<file path="config.mk">
export PLATFORM = asap7
export DESIGN_NAME = mem_access_stage_flat
export DESIGN_NICKNAME = d
export VERILOG_FILES = /design/src/rtl/mem_access_stage_if.sv /design/src/rtl/mem_access_stage.sv /design/src/flat_wrapper.sv
export SDC_FILE = /design/constraint.sdc
export NUM_CORES = 1
export LEC_CHECK = 0
export ABC_CLOCK_PERIOD_IN_PS = 510
export BUFFER_PORTS_ARGS = -buffer_cell BUFx2_ASAP7_75t_R
export CAP_MARGIN = 20
export CORE_ASPECT_RATIO = 0.8
export CORE_MARGIN = 2
export CORE_UTILIZATION = 40
export CORNER = BC
export DETAILED_ROUTE_END_ITERATION = 7
export PLACE_DENSITY_LB_ADDON = 0.2
export REMOVE_ABC_BUFFERS = 1
export SYNTH_ARGS = -nofsm -noshare
export SYNTH_HDL_FRONTEND = slang
export SYNTH_SLANG_ARGS = --single-unit
</file>
<file path="constraint.sdc">
# times in ps, capacitances in fF
create_clock -name clk_i -period 510 [get_ports clk_i]
set_input_delay 51 -clock clk_i [delete_from_list [all_inputs] [get_ports clk_i]]
set_output_delay 51 -clock clk_i [all_outputs]
set_load 1 [all_outputs]
</file>
<file path="src/rtl/mem_access_stage_if.sv">
// mem_access_stage_if
//   Data-memory request/acknowledge bus between the MEM stage and the data memory.
//   One outstanding request: the request side holds dmem_req and its payload until
//   the memory raises dmem_ack for one cycle, with dmem_rdata valid in that cycle.
// Signals
//   dmem_req    request valid, held until ack
//   dmem_we     1 = write
//   dmem_addr   word-aligned byte address {addr[31:2],2'b00}
//   dmem_wstrb  byte lane enables (0 on reads)
//   dmem_wdata  store data replicated into lanes
//   dmem_ack    request done; dmem_rdata valid same cycle
//   dmem_rdata  read word
// Modports: master = MEM stage, slave = data memory.
interface mem_access_stage_if;
  logic        dmem_req;
  logic        dmem_we;
  logic [31:0] dmem_addr;
  logic [3:0]  dmem_wstrb;
  logic [31:0] dmem_wdata;
  logic        dmem_ack;
  logic [31:0] dmem_rdata;

  modport master (
    output dmem_req, dmem_we, dmem_addr, dmem_wstrb, dmem_wdata,
    input  dmem_ack, dmem_rdata
  );

  modport slave (
    input  dmem_req, dmem_we, dmem_addr, dmem_wstrb, dmem_wdata,
    output dmem_ack, dmem_rdata
  );
endinterface

</file>
<file path="src/rtl/mem_access_stage.sv">
// mem_access_stage
//   MEM pipeline stage: registers each EX result, performs loads/stores on the data
//   memory (one outstanding request), extends load data and presents
//   {rd index, ALU result, load data, access flag} to wb_stage for exactly one cycle
//   per retire. Non-retire cycles present all zeros.
// Parameters
//   WAIT_TIMEOUT  max cycles a dmem request may stay un-acked; 0 = no timeout
// Configuration macro
//   MEM_STAGE_MISALIGN_CHK_EN  when defined, misaligned H/W accesses issue no request
//                              and retire with rd 0 plus an error pulse
// Ports
//   clk_i, reset_ni        clock (rising edge), asynchronous active-low reset
//   ex_*                   instruction presented by EX (valid, rd, ALU result/address,
//                          load/store flags, funct3 size/sign, store data)
//   dmem                   data-memory bus (master side)
//   mem_rd_index_r         rd to wb_stage, 0 when not retiring
//   mem_access_w           1 = wb selects mem_rdata_w
//   mem_wb_alu_result_r    registered ALU result
//   mem_rdata_w            registered, extended load data
//   mem_stall_w            EX must hold; instruction not accepted this cycle
//   mem_err_o              one-cycle pulse on timeout or misaligned access
module mem_access_stage #(
  parameter int unsigned WAIT_TIMEOUT = 255
) (
  input  logic                clk_i,
  input  logic                reset_ni,
  input  logic                ex_valid_i,
  input  logic [4:0]          ex_rd_index_i,
  input  logic [31:0]         ex_alu_result_i,
  input  logic                ex_mem_read_i,
  input  logic                ex_mem_write_i,
  input  logic [2:0]          ex_funct3_i,
  input  logic [31:0]         ex_store_data_i,
  mem_access_stage_if.master  dmem,
  output logic [4:0]          mem_rd_index_r,
  output logic                mem_access_w,
  output logic [31:0]         mem_wb_alu_result_r,
  output logic [31:0]         mem_rdata_w,
  output logic                mem_stall_w,
  output logic                mem_err_o
);
  localparam int unsigned   CW      = $clog2(WAIT_TIMEOUT + 2);
  localparam logic [CW-1:0] TO_LAST = (WAIT_TIMEOUT == 0) ? '0 : CW'(WAIT_TIMEOUT - 1);

  typedef enum logic {IDLE, REQ} state_t;

  typedef struct packed {
    logic        err;
    logic        acc;
    logic [4:0]  rd;
    logic [31:0] res;
    logic [31:0] rdata;
  } ret_t;

  state_t        state_q, state_d;
  logic [4:0]    op_rd_q;
  logic [31:0]   op_addr_q;
  logic          op_we_q;
  logic [2:0]    op_f3_q;
  logic [31:0]   op_wdata_q;
  logic [CW-1:0] cnt_q;
  ret_t          pend_q, pend_d, comp, newr, sel;
  logic          pend_vld_q, pend_vld_d, comp_vld, newr_vld;
  logic          in_req, is_mem, misalign, accept, timeout;
  logic [7:0]    ld_byte;
  logic [15:0]   ld_half;
  logic [31:0]   ld_ext, st_data;
  logic [3:0]    st_strb;

  assign in_req      = (state_q == REQ);
  assign mem_stall_w = in_req && !dmem.dmem_ack;
  assign accept      = ex_valid_i && !mem_stall_w;
  assign is_mem      = ex_mem_read_i || ex_mem_write_i;
  assign timeout     = (WAIT_TIMEOUT != 0) && in_req && !dmem.dmem_ack && (cnt_q == TO_LAST);

`ifdef MEM_STAGE_MISALIGN_CHK_EN
  assign misalign = is_mem &&
                    ((ex_funct3_i[1:0] == 2'b01 && ex_alu_result_i[0]) ||
                     (ex_funct3_i[1:0] == 2'b10 && ex_alu_result_i[1:0] != 2'b00));
`else
  assign misalign = 1'b0;
`endif

  // Lane selection / extension for loads and lane placement for stores
  always_comb begin
    ld_byte = dmem.dmem_rdata[7:0];
    ld_half = op_addr_q[1] ? dmem.dmem_rdata[31:16] : dmem.dmem_rdata[15:0];
    ld_ext  = dmem.dmem_rdata;
    st_strb = '1;
    st_data = op_wdata_q;
    case (op_addr_q[1:0])
      2'd1:    ld_byte = dmem.dmem_rdata[15:8];
      2'd2:    ld_byte = dmem.dmem_rdata[23:16];
      2'd3:    ld_byte = dmem.dmem_rdata[31:24];
      default: ;
    endcase
    case (op_f3_q)
      3'b000:  ld_ext = {{24{ld_byte[7]}}, ld_byte};
      3'b001:  ld_ext = {{16{ld_half[15]}}, ld_half};
      3'b100:  ld_ext = {24'd0, ld_byte};
      3'b101:  ld_ext = {16'd0, ld_half};
      default: ;
    endcase
    case (op_f3_q[1:0])
      2'b00: begin
        st_strb = 4'b0001 << op_addr_q[1:0];
        st_data = {4{op_wdata_q[7:0]}};
      end
      2'b01: begin
        st_strb = op_addr_q[1] ? 4'b1100 : 4'b0011;
        st_data = {2{op_wdata_q[15:0]}};
      end
      default: ;
    endcase
  end

  assign dmem.dmem_req   = in_req;
  assign dmem.dmem_we    = in_req && op_we_q;
  assign dmem.dmem_addr  = in_req ? {op_addr_q[31:2], 2'b00} : '0;
  assign dmem.dmem_wstrb = (in_req && op_we_q) ? st_strb : '0;
  assign dmem.dmem_wdata = (in_req && op_we_q) ? st_data : '0;

  // Retires without a destination (stores, errors, rd 0) present all-zero payloads.
  always_comb begin
    state_d  = state_q;
    comp     = '0;
    comp_vld = 1'b0;
    newr     = '0;
    newr_vld = 1'b0;
    if (in_req) begin
      if (dmem.dmem_ack) begin
        comp_vld = 1'b1;
        state_d  = IDLE;
        if (!op_we_q && op_rd_q != 5'd0) begin
          comp.rd    = op_rd_q;
          comp.acc   = 1'b1;
          comp.res   = op_addr_q;
          comp.rdata = ld_ext;
        end
      end else if (timeout) begin
        comp_vld = 1'b1;
        comp.err = 1'b1;
        state_d  = IDLE;
      end
    end
    if (accept) begin
      if (is_mem && !misalign) begin
        state_d = REQ;
      end else begin
        newr_vld = 1'b1;
        newr.err = misalign;
        if (!misalign && ex_rd_index_i != 5'd0) begin
          newr.rd  = ex_rd_index_i;
          newr.res = ex_alu_result_i;
        end
      end
    end
  end

  // A non-memory op accepted on a load's ack edge would retire in the same cycle
  // as the load. The load wins; the op waits in a one-entry skid slot, which drains
  // ahead of any younger op (younger ops then take the slot in turn).
  always_comb begin
    sel        = comp_vld ? comp : (pend_vld_q ? pend_q : newr);
    pend_vld_d = (comp_vld || pend_vld_q) && newr_vld;
    pend_d     = pend_vld_d ? newr : '0;
  end

  always_ff @(posedge clk_i or negedge reset_ni) begin
    if (!reset_ni) begin
      state_q             <= IDLE;
      op_rd_q             <= '0;
      op_addr_q           <= '0;
      op_we_q             <= 1'b0;
      op_f3_q             <= '0;
      op_wdata_q          <= '0;
      cnt_q               <= '0;
      pend_q              <= '0;
      pend_vld_q          <= 1'b0;
      mem_rd_index_r      <= '0;
      mem_access_w        <= 1'b0;
      mem_wb_alu_result_r <= '0;
      mem_rdata_w         <= '0;
      mem_err_o           <= 1'b0;
    end else begin
      state_q <= state_d;
      if (accept) begin
        op_rd_q    <= ex_rd_index_i;
        op_addr_q  <= ex_alu_result_i;
        op_we_q    <= ex_mem_write_i;
        op_f3_q    <= ex_funct3_i;
        op_wdata_q <= ex_store_data_i;
        cnt_q      <= '0;
      end else if (in_req) begin
        cnt_q <= cnt_q + CW'(1);
      end
      pend_q              <= pend_d;
      pend_vld_q          <= pend_vld_d;
      mem_rd_index_r      <= sel.rd;
      mem_access_w        <= sel.acc;
      mem_wb_alu_result_r <= sel.res;
      mem_rdata_w         <= sel.rdata;
      mem_err_o           <= sel.err;
    end
  end
endmodule
</file>
<file path="src/flat_wrapper.sv">
// flat-port wrapper written by rule: the top's interface ports become plain ports
module mem_access_stage_flat 
#(
  parameter int unsigned WAIT_TIMEOUT = 255
)
  (clk_i, reset_ni, ex_valid_i, ex_rd_index_i, ex_alu_result_i, ex_mem_read_i, ex_mem_write_i, ex_funct3_i, ex_store_data_i, mem_rd_index_r, mem_access_w, mem_wb_alu_result_r, mem_rdata_w, mem_stall_w, mem_err_o, dmem_dmem_req, dmem_dmem_we, dmem_dmem_addr, dmem_dmem_wstrb, dmem_dmem_wdata, dmem_dmem_ack, dmem_dmem_rdata);
  mem_access_stage_if dmem_i ();
  input  logic clk_i;
  input  logic reset_ni;
  input  logic ex_valid_i;
  input  logic [4:0] ex_rd_index_i;
  input  logic [31:0] ex_alu_result_i;
  input  logic ex_mem_read_i;
  input  logic ex_mem_write_i;
  input  logic [2:0] ex_funct3_i;
  input  logic [31:0] ex_store_data_i;
  output logic [4:0] mem_rd_index_r;
  output logic mem_access_w;
  output logic [31:0] mem_wb_alu_result_r;
  output logic [31:0] mem_rdata_w;
  output logic mem_stall_w;
  output logic mem_err_o;
  output wire logic [$bits(dmem_i.dmem_req)-1:0] dmem_dmem_req;
  output wire logic [$bits(dmem_i.dmem_we)-1:0] dmem_dmem_we;
  output wire logic [$bits(dmem_i.dmem_addr)-1:0] dmem_dmem_addr;
  output wire logic [$bits(dmem_i.dmem_wstrb)-1:0] dmem_dmem_wstrb;
  output wire logic [$bits(dmem_i.dmem_wdata)-1:0] dmem_dmem_wdata;
  input wire logic [$bits(dmem_i.dmem_ack)-1:0] dmem_dmem_ack;
  input wire logic [$bits(dmem_i.dmem_rdata)-1:0] dmem_dmem_rdata;
  assign dmem_dmem_req = dmem_i.dmem_req;
  assign dmem_dmem_we = dmem_i.dmem_we;
  assign dmem_dmem_addr = dmem_i.dmem_addr;
  assign dmem_dmem_wstrb = dmem_i.dmem_wstrb;
  assign dmem_dmem_wdata = dmem_i.dmem_wdata;
  assign dmem_i.dmem_ack = dmem_dmem_ack;
  assign dmem_i.dmem_rdata = dmem_dmem_rdata;
  mem_access_stage #(.WAIT_TIMEOUT(WAIT_TIMEOUT)) u_core (.clk_i(clk_i), .reset_ni(reset_ni), .ex_valid_i(ex_valid_i), .ex_rd_index_i(ex_rd_index_i), .ex_alu_result_i(ex_alu_result_i), .ex_mem_read_i(ex_mem_read_i), .ex_mem_write_i(ex_mem_write_i), .ex_funct3_i(ex_funct3_i), .ex_store_data_i(ex_store_data_i), .dmem(dmem_i), .mem_rd_index_r(mem_rd_index_r), .mem_access_w(mem_access_w), .mem_wb_alu_result_r(mem_wb_alu_result_r), .mem_rdata_w(mem_rdata_w), .mem_stall_w(mem_stall_w), .mem_err_o(mem_err_o));
endmodule
</file>
Word level (Yosys, flattened, before mapping):

Index checks and enable logic that the tools add are counted.

* flip-flop bits (word level): 226
* bits of input ports: 110
* output and inout bits: 142
* word-level logic and storage cells: 75

* add/subtract/negate cells: 1
* equality and inequality tests: 8
* shift-type cells: 1
* multiplexer cells: 31
* reduce and logical (&&, ||, !) cells: 16

Operator list (number)
* 71-bit two-way mux: 3
* 70-bit two-way mux: 2
* 32-bit case mux with 4 select lines: 1
* 37-bit two-way mux: 3
* 69-bit two-way mux: 1
* 32-bit two-way mux: 2
* 32-bit case mux with 2 select lines: 1
* 8-bit case mux with 3 select lines: 1
* 9-bit two-way mux: 2
* 16-bit two-way mux: 1
* 1-bit two-way mux: 11
* 5-bit nonzero test: 2
* 9-bit by 1-bit adder with 9-bit output (second input constant): 1
* 9-bit by 8-bit equality test with 1-bit output (second input constant): 1
* 4-bit two-way mux: 2
* 4-bit case mux with 2 select lines: 1
* 3-bit equality test (second input constant): 2
* 1-bit logical AND: 6
* 2-bit by 1-bit equality test with 1-bit output (second input constant): 2
* 2-bit equality test (second input constant): 2
* 1-bit by 2-bit << shifter with 4-bit output (first input constant): 1
* 3-bit by 1-bit equality test with 1-bit output (second input constant): 1
* 1-bit logical NOT: 3
* 3-bit logical NOT: 1
* other kinds (3): 4

Depth between registers and ports, before layout:

Gate-level depths: netlist of run 1.

* word-level depth: 9
* mapped depth: 7
* depth with buffers taken out: 5

Worst setup path after synthesis of run 1:

No wires, ideal clock.

* path type: reg2reg
* start point: reg u_core.state_q (netlist: u_core.dmem.dmem_req)
* end point: reg u_core.pend_q[44] (netlist bit)
* library setup time: 14.6 ps
* arrival time: 194.5 ps
* required time: 495.4 ps
* setup slack: 300.8 ps
* stages on the path, launching flop included: 7
* buffers on the path: 1
* period minus slack after synthesis: 209.2 ps
* cells stage by stage: DFFASRHQNx1 -> OR4x1 -> OR5x1 -> AOI21x1 -> OA211x2 -> BUFx2 -> AND2x2

RTL lines
* from (decl): line mem_access_stage.sv:55 `state_t state_q, state_d;`
* from (signal assigned): line mem_access_stage.sv:186 `state_q <= state_d;`
* to (signal assigned): line mem_access_stage.sv:197 `pend_q <= pend_d;`
* to (decl): line mem_access_stage.sv:62 `ret_t pend_q, pend_d, comp, newr, sel;`

Worst setup path after layout of run 1:

* start point: reg u_core.state_q (netlist: u_core.dmem.dmem_req)
* end point: out dmem_dmem_wdata[8]

* word-level cells in the longest chain between the ends: 2

Ends and longest elaborated chain
* 1-bit logical AND: line mem_access_stage.sv:121 `assign dmem.dmem_wdata = (in_req && op_we_q) ? st_data : '0;`
* 32-bit two-way mux: line mem_access_stage.sv:121
* to (decl): line flat_wrapper.sv:27 `output wire logic [$bits(dmem_i.dmem_wdata)-1:0] dmem_dmem_wdata;`

Every way passes these cells.

==> impl_results.md, run 1 <==
* Status: finished clean
* DR WL/cell at between 2 and 2.5 um
* H-tree levels at 4
* Synth area leaders: DFFASRHQNx1 53%, AND2x2 5.8%, NOR2x1 4.9%
* # fillers at between 1.5k and 2k
* CORE AREA at 333.3 sq um
* Vias at 9860
* Multi-input logic area at between 50 and 60 sq um
* Num rows at 60
* Peak fanout along the critical path at 26
* Iteration-0 DRC count of the detailed router at 274
* Yosys warnings at 1
* Clock root cell: BUFx4
* Endpoints failing setup at 0
* Synth area leader: DFFASRHQNx1
* Distinct cell type count after synthesis at 32
* Critical path startpoint: u_core.dmem.dmem_req$_DFF_PN0_
* GPL Wtd Cong at 0.5434
* Area of the die at around 500 sq um
* Largest net degree at the start of global routing at 104
* Slew Limit Fails at 0
* Setup slack, reg-to-reg at approximately 200 ps
* ANT nets after route at 0
* CP max-delay cell: DFFASRHQNx1
* Total track usage at under 10%
* Ordered cell list for the critical path: OR2x2, INVx1, OA211x2, BUFx2
* Skew final at between 5 and 6 ps
* Clock sinks at 192
* Vias/cell at roughly 6.6
* Reg-to-reg endpoint: u_core.mem_rdata_w[15]$_DFF_PN0_
* Initial Util at between 40% and 50%
* Type of origin of the critical path: flip-flop
* Synth top area share at 53.46%
* Crit end category: output pin
* Clk pin slew, worst setup/hold paths at around 15 ps
* Critical path class: flip-flop to output pin
* Synth Register Bits at approximately 190
* Grt ovf at 0
* Tcrit/Tclk final at ~75%
* Final Power at approximately 0.0013 W
* Storage cell area at ~73 sq um
* First-pass GRT wire length at about 5200 um
* RR Startpoint: u_core.dmem.dmem_req$_DFF_PN0_
* CTS tree: done
* Final hold violations at 0
* Wl on M2 at 1308 um
* Worst relative slew slack at roughly a quarter
* # DRC at 0
* Mapped Cells at 900
* Fin util at a little over 50%
* Hpwl dp at between 2000 and 2500 um
* Post-synth ARST share at 100.0%
* Maximum VDD drop at 2364 uV
* Worst Setup Slack, final at approximately 130 ps
* M4 routed wirelength at ~310 um
* DIE WIDTH at around 25 um
* Final min period at ~380 ps
* Setup WS pre-CTS at about 200 ps
* Post-synth top flop: DFFASRHQNx1
* Cts bufs inserted at 17
* Resized Gates After CTS at 0
* I/O pin cnt at roughly 250
* CP max stage delay at 85 ps
* M3 WL at approximately 1600 um
* Power Dens Cells at 7515 mW/mm^2
* Syn-to-layout area delta at 26.94%
* Worst setup path endpoint: dmem_dmem_wdata[8]
* Drt first pass iters at 4
* Reg2Reg Depth at 4
* Routed wire length at roughly 3400 um
* Hold WS at approximately 1.6 ps
* Setup repair after global routing missed its margin: no
* Hold Path Class: input port to async pin
* Clock buffer depth at 2
* Avg Inst Size Synth at approximately 0.15 sq um
* Register area share after synthesis at 53.46%
* Die height at 20.50 um
* Clock Latency Late Sink at 66 ps
* Maxcap violations at 0
* Worst Tran Pin Value at 237.5 ps
* Post-synthesis cell area at about 140 sq um
* F_max at between 2000 and 3000 MHz
* Crit path DAT at ~330 ps
* Setup bufs post-CTS at 0
* Fin nets at 1473
* Number of global-route vias before repair at 9141
* Worst endpoint required time at 459 ps
* N_diodes at 0
* Number of port buffers at roughly 250
* Leakage at approximately 79 nW
* Fraction of layout cells with a size suffix above 1 at between 30 and 40%
## cells in the mapped netlist (7+ instances only)
| cell type | instances |
|---|---|
| AND3x1 | 18 |
| BUFx2 | 55 |
| DFFASRHQNx1 | 192 |
| AO21x1 | 75 |
| OAI22x1 | 37 |
| AND2x2 | 91 |
| AOI22x1 | 33 |
| OA211x2 | 32 |
| NAND2x1 | 37 |
| NOR2x1 | 76 |
| OR2x2 | 14 |
| BUFx3 | 7 |
| AOI211x1 | 9 |
| INVx1 | 137 |
| OA21x2 | 37 |
| AO22x1 | 8 |
## cells in the final DEF (no fill, tap or decap), drive strengths merged
| cell type | synthesis | final |
|---|---|---|
| BUF | 62 | 334 |
| DFFASRHQN | 192 | 192 |
| TIEHI | 1 | 192 |
| INV | 138 | 145 |
| AND2 | 91 | 91 |
| NOR2 | 76 | 76 |
| AO21 | 75 | 75 |
| OA21 | 37 | 37 |
| NAND2 | 37 | 37 |
| OAI22 | 37 | 37 |
| AOI22 | 33 | 33 |
| OA211 | 32 | 32 |
| AND3 | 18 | 18 |
| OR2 | 14 | 14 |
| AOI211 | 9 | 9 |
| AO22 | 8 | 8 |
| AOI21 | 6 | 6 |
| OR3 | 6 | 6 |
| AO222 | 6 | 6 |
| OAI21 | 6 | 6 |
| OA22 | 5 | 5 |
| CKINVDC | 0 | 5 |
| OR4 | 2 | 2 |
| OR5 | 2 | 2 |
| TIELO | 1 | 2 |
| AND4 | 1 | 1 |
| NOR3 | 1 | 1 |
| AO221 | 1 | 1 |
| AO32 | 1 | 1 |
| AO211 | 1 | 1 |
| XOR2 | 1 | 1 |
## metrics by stage
stage                     cell area [sq um]  cells  setup TNS, ps
after CTS                             172.8   1496              0
final                                 172.8   1496              0
after floorplan                       139.9   1030         -59.42
after global routing                  172.8   1496              0
after detailed placement              162.7   1410              0
after global placement                162.7   1410              0
## cell families after synthesis
| logic type | share of synthesized area (%) |
|---|---|
| simple gates | 16.06 |
| compound gates | 22.46 |
| buf+inv | 7.839 |
| flops | 53.46 |
| xor+xnor | 0.1178 |
| other cells | 0.06425 |
## routing by layer
metal	part of all wire, %	GRT usage (%)	vias to the layer above
M7	0	0	-
M6	0	0	0
M5	6.5	3.210	0
M4	9.1	2.902	189
M3	47	15.53	572
M2	38	18.48	5417
M1	-	-	3682
## sequential cells by signal (all words and copies together), names as in the netlist
| signal | flops |
|---|---|
| u_core.cnt_q | 9 |
| u_core.mem_rd_index_r | 5 |
| u_core.mem_rdata_w | 32 |
| u_core.op_wdata_q | 32 |
| u_core.mem_err_o | 1 |
| u_core.mem_wb_alu_result_r | 32 |
| u_core.mem_access_w | 1 |
| u_core.dmem.dmem_req | 1 |
| u_core.op_we_q | 1 |
| u_core.op_f3_q | 3 |
| u_core.pend_q | 37 |
| u_core.op_rd_q | 5 |
| u_core.pend_vld_q | 1 |
| u_core.op_addr_q | 32 |
## layout make-up
cell class,instances,share of cell area [%]
Clock buffer,20,2.261
Clock inverter,12,1.324
Inverter,138,3.501
Multi-Input combinational cell,506,30.45
Sequential cell,192,42.11
Tap cell,120,2.025
Tie cell,194,4.910
Timing Repair Buffer,314,13.42
## worst min path at each step
| stage | start | to | slack, ps | depth (start not counted) |
|---|---|---|---|---|
| 3_3_place_gp | u_core.op_rd_q[2]$_DFFE_PN0P_ | u_core.mem_rd_index_r[2]$_DFF_PN0_ | 42 | 1 |
| 5_1_grt | dmem_dmem_rdata[5] | u_core.mem_rdata_w[5]$_DFF_PN0_ | 1 | 3 |
| 3_5_place_dp | u_core.op_addr_q[10]$_DFFE_PN0P_ | u_core.mem_wb_alu_result_r[10]$_DFF_PN0_ | 43 | 1 |
| 2_1_floorplan | reset_ni | u_core.cnt_q[0]$_DFFE_PN0P_ | 34 | 0 |
| 4_1_cts | dmem_dmem_rdata[5] | u_core.mem_rdata_w[5]$_DFF_PN0_ | 0.4 | 3 |
| 6_report | reset_ni | u_core.op_addr_q[22]$_DFFE_PN0P_ | 2 | 1 |
## what timing repair did
| item | 4_1_cts | 5_1_grt |
|---|---|---|
| hold buffers | 54 | 0 |
| endpoints found under the setup margin | 0 | 0 |
| endpoints found under the hold margin | 113 | 0 |
## report_power, final
part           leakage, nW  internal [W]  total (W)  switching, W
clock                 4.80      0.000234   0.000473      0.000239
combinational         53.7      0.000155   0.000333      0.000177
sequential            20.6      0.000447   0.000494     0.0000466
total                 79.1      0.000836    0.00130      0.000463
## critical path, delay by kind of cell (launching register included)
family	cells	cell delay, ps
DFF	1	85
buffers and inverters	2	71
AOI/OAI and AO/OA	1	55
and+or+nand+nor	1	49
Note: power is estimated with default switching activity, not from simulation.
==> run 2, diff against run 1 <==
--- a/config.mk
+++ b/config.mk
@@ -5,7 +5,7 @@
 export SDC_FILE = /design/constraint.sdc
 export NUM_CORES = 1
 export LEC_CHECK = 0
-export ABC_CLOCK_PERIOD_IN_PS = 510
+export ABC_CLOCK_PERIOD_IN_PS = 340
 export BUFFER_PORTS_ARGS = -buffer_cell BUFx2_ASAP7_75t_R
 export CAP_MARGIN = 20
 export CORE_ASPECT_RATIO = 0.8
==> constraint.sdc (replaced) <==
# times in ps, capacitances in fF
create_clock -name clk_i -period 340 [get_ports clk_i]
set_input_delay 34 -clock clk_i [delete_from_list [all_inputs] [get_ports clk_i]]
set_output_delay 34 -clock clk_i [all_outputs]
set_load 1 [all_outputs]
==> run 2 against run 1 <==
Clock power up 44%. Register-to-register slack got worse by 130 ps. Clock skew decreased by 1.8 ps. Power rose by 51%. Critical endpoint is now dmem_dmem_wdata[15]. Largest cell class unchanged.
==> impl_results.md, run 2 (synthesized netlist as in run 1, its figures left out) <==
* Vias at 10.67k (was 9860)
* Fin nets at 1597 (was 1473)
* Final hold violations at 0 (unchanged)
* H-tree levels at 4 (unchanged)
* Cts bufs inserted at 17 (unchanged)
* Max FFs per register at 37 (unchanged)
* Setup WS pre-CTS at 60.97 ps (was 195.3 ps)
* Vias/cell at 6.589 (was 6.591)
* Worst relative slew slack at 10.86% (was 25.78%)
* ANT nets after route at 0 (unchanged)
* Fraction of layout cells with a size suffix above 1 at 44.00% (was 38.88%)
* Clock root cell: BUFx4 (unchanged)
* Design Area, Final at 181.4 sq um (was 172.8 sq um)
* DR WL/cell at 2.223 um (was 2.304 um)
* I/O pin cnt at 252 (unchanged)
* Crit end category: output pin (unchanged)
* Peak fanout along the critical path at 32 (was 26)
* First-pass GRT wire length at 5448 um (was 5210 um)
* Hold Path Class: input port to flip-flop (was input port to async pin)
* Buffers and inverters on the worst path at 2 (unchanged)
* Ordered cell list for the critical path: BUFx3, NAND2x1, NAND2x1, OA211x2, BUFx2 (was OR2x2, INVx1, OA211x2, BUFx2)
* Clock buffer depth at 2 (unchanged)
* Maxcap violations at 0 (unchanged)
* Routed wire length at 3601 um (was 3447 um)
* CP max stage delay at 71 ps (was 85 ps)
* Placed instance area at 163.2 sq um (was 162.7 sq um)
* Clock Latency Late Sink at 64 ps (was 66 ps)
* Endpoints failing setup at 0 (unchanged)
* Most flop-heavy register: u_core.pend_q (unchanged)
* Status: finished clean (unchanged)
* Drt first pass iters at 4 (unchanged)
* Maximum VDD drop at 4048 uV (was 2364 uV)
* Power Dens Cells at 10830 mW/mm^2 (was 7515 mW/mm^2)
* Leakage at 84.63 nW (was 79.06 nW)
* Initial Util at 40.85% (unchanged)
* F_max at 3114 MHz
* Largest net degree at the start of global routing at 104 (unchanged)
* Critical path class: flip-flop to output pin (unchanged)
* Slew Limit Fails at 0 (unchanged)
* CP top delay family: simple AND/OR/NAND/NOR gates (was flip-flops)
* Type of origin of the critical path: flip-flop (unchanged)
* CP max-delay cell: NAND2x1 (was DFFASRHQNx1)
* Number of global-route vias before repair at 9791 (was 9141)
* Syn-to-layout area delta at 33.22% (was 26.94%)
* Iteration-0 DRC count of the detailed router at 207 (was 274)
* Most frequent cells in the layout: 424 x BUFx2, 192 x DFFASRHQNx1, 192 x TIEHIx1 (was 303 x BUFx2, 192 x DFFASRHQNx1, 192 x TIEHIx1)
* Grt ovf at 0 (unchanged)
* Worst Tran Pin Value at 285.2 ps (was 237.5 ps)
* Total track usage at 8.441% (was 8.143%)
* Hpwl dp at 2537 um (was 2496 um)
* Clk pin slew, worst setup/hold paths at 17 ps (was 15 ps)
* Clock sinks at 192 (unchanged)
* Area of the die at 504.9 sq um (unchanged)
* Crit path DAT at 287 ps (was 334 ps)
* CTS tree: done (unchanged)
* Tcrit/Tclk final at between 90% and 100%
* N_diodes at 0 (unchanged)
* DIE WIDTH at 24.63 um (unchanged)
* Worst endpoint required time at 306 ps (was 459 ps)
* Commonest non-fill, non-tap cell in the layout: BUFx2 (unchanged)
* # DRC at 0 (unchanged)
* Setup bufs post-CTS at 0 (unchanged)
* Final min period at approximately 320 ps
* Setup TNS Final at 0 ps (unchanged)
* Worst Setup Slack, final at 18.83 ps (was 125.3 ps)
* GPL Wtd Cong at 0.5537 (was 0.5434)
* Num rows at 60 (unchanged)
* Worst path most repeated cell: NAND2x1
* CORE AREA at 333.3 sq um (unchanged)
* Skew final at 3.977 ps (was 5.784 ps)
* Number of port buffers at 249 (unchanged)
* Die height at 20.50 um (unchanged)
* Setup repair after global routing missed its margin: no (unchanged)
==> run 2: layout make-up <==
class,count,area [sq um]
clock buffers,20,3.791
clock inverters,12,1.618
fillers,1851,151.9
inverters,138,6.065
multi-input cells,506,52.62
flip-flops and latches,192,72.78
well taps,120,3.499
tie cells,194,8.486
repair buffers,438,32.51
==> run 2: timing repair <==
| item | 4_1_cts | 5_1_grt |
|---|---|---|
| gates resized for setup | 1 | 0 |
| setup endpoints to repair | 16 | 0 |
| hold endpoints to repair | 200 | 1 |
| hold buffers | 174 | 1 |
==> run 2: power by group <==
group          leakage, nW  internal [W]  switching (W)
sequential            20.6      0.000670      0.0000681
combinational         59.5      0.000263       0.000280
clock                 4.49      0.000334       0.000349
total                 84.6       0.00127       0.000697
==> run 2: final timing paths <==
path                                                  start  cells past startpoint  slack [ps]                                  endpoint
setup / recovery              u_core.op_f3_q[1]$_DFFE_PN0P_                      5          19                       dmem_dmem_wdata[15]
hold / removal                           ex_store_data_i[0]                      4           4          u_core.op_wdata_q[0]$_DFFE_PN0P_
setup reg to reg             u_core.dmem.dmem_req$_DFF_PN0_                      5          68               u_core.pend_q[33]$_DFF_PN0_
hold reg to reg            u_core.op_addr_q[18]$_DFFE_PN0P_                      1          39  u_core.mem_wb_alu_result_r[18]$_DFF_PN0_
max in group asynchronous                          reset_ni                      3         270             u_core.op_f3_q[2]$_DFFE_PN0P_
min in group asynchronous                          reset_ni                      3           6          u_core.op_addr_q[12]$_DFFE_PN0P_
==> run 2: worst min-delay path, stage by stage <==
cell	delay, ps
BUFx2	10
BUFx2	12
AND2x2	14
AO21x1	12
==> run 2: through the flow <==
step | util [%] | power (W) | std cells | hold WS (ps)
detailed placement | 48.96 | 0.001247 | 1413 | 41.17
finish | 54.42 | 0.001965 | 1620 | 4.044
floorplan | - | 0.001081 | 1030 | 17.10
global route | 54.42 | 0.002031 | 1620 | 0.1803
global placement | 48.96 | 0.001244 | 1413 | 41.12
CTS | 54.40 | 0.001973 | 1619 | 1.342
==> run 2: per-layer routing <==
metal	global-route usage, %	vias up	wire length, um
M6	0	0	0
M2	19.02	5919	1352
M5	2.689	0	206
M1	-	3930	-
M4	2.963	183	329
M7	0	-	0
M3	16.73	642	1713
==> run 3, diff against run 2 <==
--- a/config.mk
+++ b/config.mk
@@ -5,7 +5,7 @@
 export SDC_FILE = /design/constraint.sdc
 export NUM_CORES = 1
 export LEC_CHECK = 0
-export ABC_CLOCK_PERIOD_IN_PS = 340
+export ABC_CLOCK_PERIOD_IN_PS = 280
 export BUFFER_PORTS_ARGS = -buffer_cell BUFx2_ASAP7_75t_R
 export CAP_MARGIN = 20
 export CORE_ASPECT_RATIO = 0.8
@@ -14,7 +14,6 @@
 export CORNER = BC
 export DETAILED_ROUTE_END_ITERATION = 7
 export PLACE_DENSITY_LB_ADDON = 0.2
-export REMOVE_ABC_BUFFERS = 1
 export SYNTH_ARGS = -nofsm -noshare
 export SYNTH_HDL_FRONTEND = slang
 export SYNTH_SLANG_ARGS = --single-unit
==> constraint.sdc (replaced) <==
# times in ps, capacitances in fF
create_clock -name clk_i -period 280 [get_ports clk_i]
set_input_delay 28 -clock clk_i [delete_from_list [all_inputs] [get_ports clk_i]]
set_output_delay 28 -clock clk_i [all_outputs]
set_load 1 [all_outputs]
==> run 3 against run 2 <==
Setup slack got worse by 4.9 ps. Global-route usage rose by 0.15 points. Power rose by 22%. Sequential power rose by 21%. Critical path type unchanged. Final area rose by 2.1%.
==> impl_results.md, run 3 (synthesized netlist as in run 1, its figures left out) <==
* Initial Util at 40.85% (unchanged)
* Clock sinks at 192 (unchanged)
* Die height at 20.50 um (unchanged)
* Final min period at roughly 270 ps
* I/O pin cnt at 252 (unchanged)
* First-pass GRT wire length at 5544 um (was 5448 um)
* Total track usage at 8.588% (was 8.441%)
* # DRC at 0 (unchanged)
* Cts bufs inserted at 17 (unchanged)
* Drt first pass iters at 4 (unchanged)
* Routed wire length at 3690 um (was 3601 um)
* Iteration-0 DRC count of the detailed router at 309 (was 207)
* Leakage at 87.47 nW (was 84.63 nW)
* Setup TNS Final at 0 ps (unchanged)
* Number of port buffers at 249 (unchanged)
* Endpoints failing setup at 0 (unchanged)
* ANT nets after route at 0 (unchanged)
* Number of global-route vias before repair at 9967 (was 9791)
* Skew final at 4.409 ps (was 3.977 ps)
* Area of the die at 504.9 sq um (unchanged)
* Clock Latency Late Sink at 65 ps (was 64 ps)
* Maxcap violations at 0 (unchanged)
* Worst endpoint required time at 252 ps (was 306 ps)
* CORE AREA at 333.3 sq um (unchanged)
* Commonest non-fill, non-tap cell in the layout: BUFx2 (unchanged)
* Type of origin of the critical path: flip-flop (unchanged)
* Largest net degree at the start of global routing at 104 (unchanged)
* GPL Wtd Cong at 0.5604 (was 0.5537)
* Clock buffer depth at 2 (unchanged)
* Slew Limit Fails at 0 (unchanged)
* Grt ovf at 0 (unchanged)
* Most frequent cells in the layout: 471 x BUFx2, 192 x DFFASRHQNx1, 192 x TIEHIx1 (was 424 x BUFx2, 192 x DFFASRHQNx1, 192 x TIEHIx1)
* Critical path class: flip-flop to output pin (unchanged)
* Crit end category: output pin (unchanged)
* Power Dens Cells at 12900 mW/mm^2 (was 10830 mW/mm^2)
* Vias at 10.92k (was 10.67k)
* Hpwl dp at 2566 um (was 2537 um)
* Status: finished clean (unchanged)
* Crit path DAT at 238 ps (was 287 ps)
* CTS tree: done (unchanged)
* Worst Tran Pin Value at 222.2 ps (was 285.2 ps)
* DIE WIDTH at 24.63 um (unchanged)
* Worst relative slew slack at 30.56% (was 10.86%)
* DR WL/cell at 2.206 um (was 2.223 um)
* Clk pin slew, worst setup/hold paths at 17 ps (about the same)
* Setup repair after global routing missed its margin: no (unchanged)
* Fin nets at 1651 (was 1597)
* Final hold violations at 0 (unchanged)
* F_max at roughly 3800 MHz
* Syn-to-layout area delta at 36.07% (was 33.22%)
* Num rows at 60 (unchanged)
* Max FFs per register at 37 (unchanged)
* Hold Path Class: input port to flip-flop (unchanged)
* N_diodes at 0 (unchanged)
* Tcrit/Tclk final at 95.04%
* Placed instance area at 163.7 sq um (was 163.2 sq um)
* Clock root cell: BUFx4 (unchanged)
* Design Area, Final at 185.3 sq um (was 181.4 sq um)
* Peak fanout along the critical path at 29 (was 32)
* Most flop-heavy register: u_core.pend_q (unchanged)
* Vias/cell at 6.524 (was 6.589)
* Maximum VDD drop at 5663 uV (was 4048 uV)
* H-tree levels at 4 (unchanged)
* Fraction of layout cells with a size suffix above 1 at 46.04% (was 44.00%)
-- run 3: changes by cell type in the layout (fill, tap and decap cells not counted), sizes merged --
| cell | delta |
|---|---|
| CKINVDC | -1 |
| INV | -1 |
| BUF | +55 |
-- run 3: critical path, stage by stage, from the launching register on --
cell,delay [ps]
DFFASRHQNx1,43
BUFx3,26
BUFx3,43
NOR2x1,20
BUFx2,19
-- run 3: metrics by stage --
step / total power, W / setup WS (ps) / hold slack, ps / util, % / std cells
after floorplan: 0.001324 / 70.81 / 11.10 / - / 1092
after CTS: 0.002397 / 3.232 / 0.1730 / 55.36 / 1664
final: 0.002390 / 13.90 / 2.077 / 55.58 / 1673
after detailed placement: 0.001517 / 24.76 / 42.67 / 49.11 / 1418
after global routing: 0.002470 / 5.288 / 0.02725 / 55.58 / 1673
after global placement: 0.001513 / 29.35 / 42.48 / 49.11 / 1418
-- run 3: final cells by class --
cell class,instances,area [sq um]
clock buffers,21,3.820
clock inverters,10,1.137
fillers,1827,148.0
inverters,138,6.109
multi-input cells,506,52.72
flip-flops and latches,192,72.78
well taps,120,3.499
tie cells,194,8.486
repair buffers,492,36.70
-- run 3: final timing paths --
path	from	to	slack, ps	cells past startpoint
max	u_core.dmem.dmem_req$_DFF_PN0_	dmem_dmem_addr[11]	14	4
min	ex_alu_result_i[24]	u_core.pend_q[56]$_DFF_PN0_	2	4
max reg2reg	u_core.dmem.dmem_req$_DFF_PN0_	u_core.pend_q[38]$_DFF_PN0_	28	5
min reg2reg	u_core.op_addr_q[25]$_DFFE_PN0P_	u_core.mem_wb_alu_result_r[25]$_DFF_PN0_	40	1
max in group asynchronous	reset_ni	u_core.pend_q[33]$_DFF_PN0_	207	4
min in group asynchronous	reset_ni	u_core.op_addr_q[8]$_DFFE_PN0P_	7	4
-- run 3: power breakdown --
group	internal [W]	switching (W)	total [W]
Sequential	0.000814	0.0000808	0.000895
Clock	0.000399	0.000405	0.000804
Combinational	0.000341	0.000351	0.000691
-- run 3: repair_timing --
action,4_1_cts,5_1_grt
setup endpoints to repair,34,17
hold buffers,211,9
setup buffers,4,0
endpoints found under the hold margin,228,15
gates resized for setup,4,3
-- run 3: layer usage --
metal  track usage (%)  vias to the layer above  wire, um  share of wire, %
M1                   -                     4037         -                 -
M2               19.20                     6006      1361                37
M3               17.38                      680      1799                49
M4               2.766                      192       320               8.7
M5               2.681                        0       208               5.6
M6                   0                        0         0                 0
M7                   0                        -         0                 0
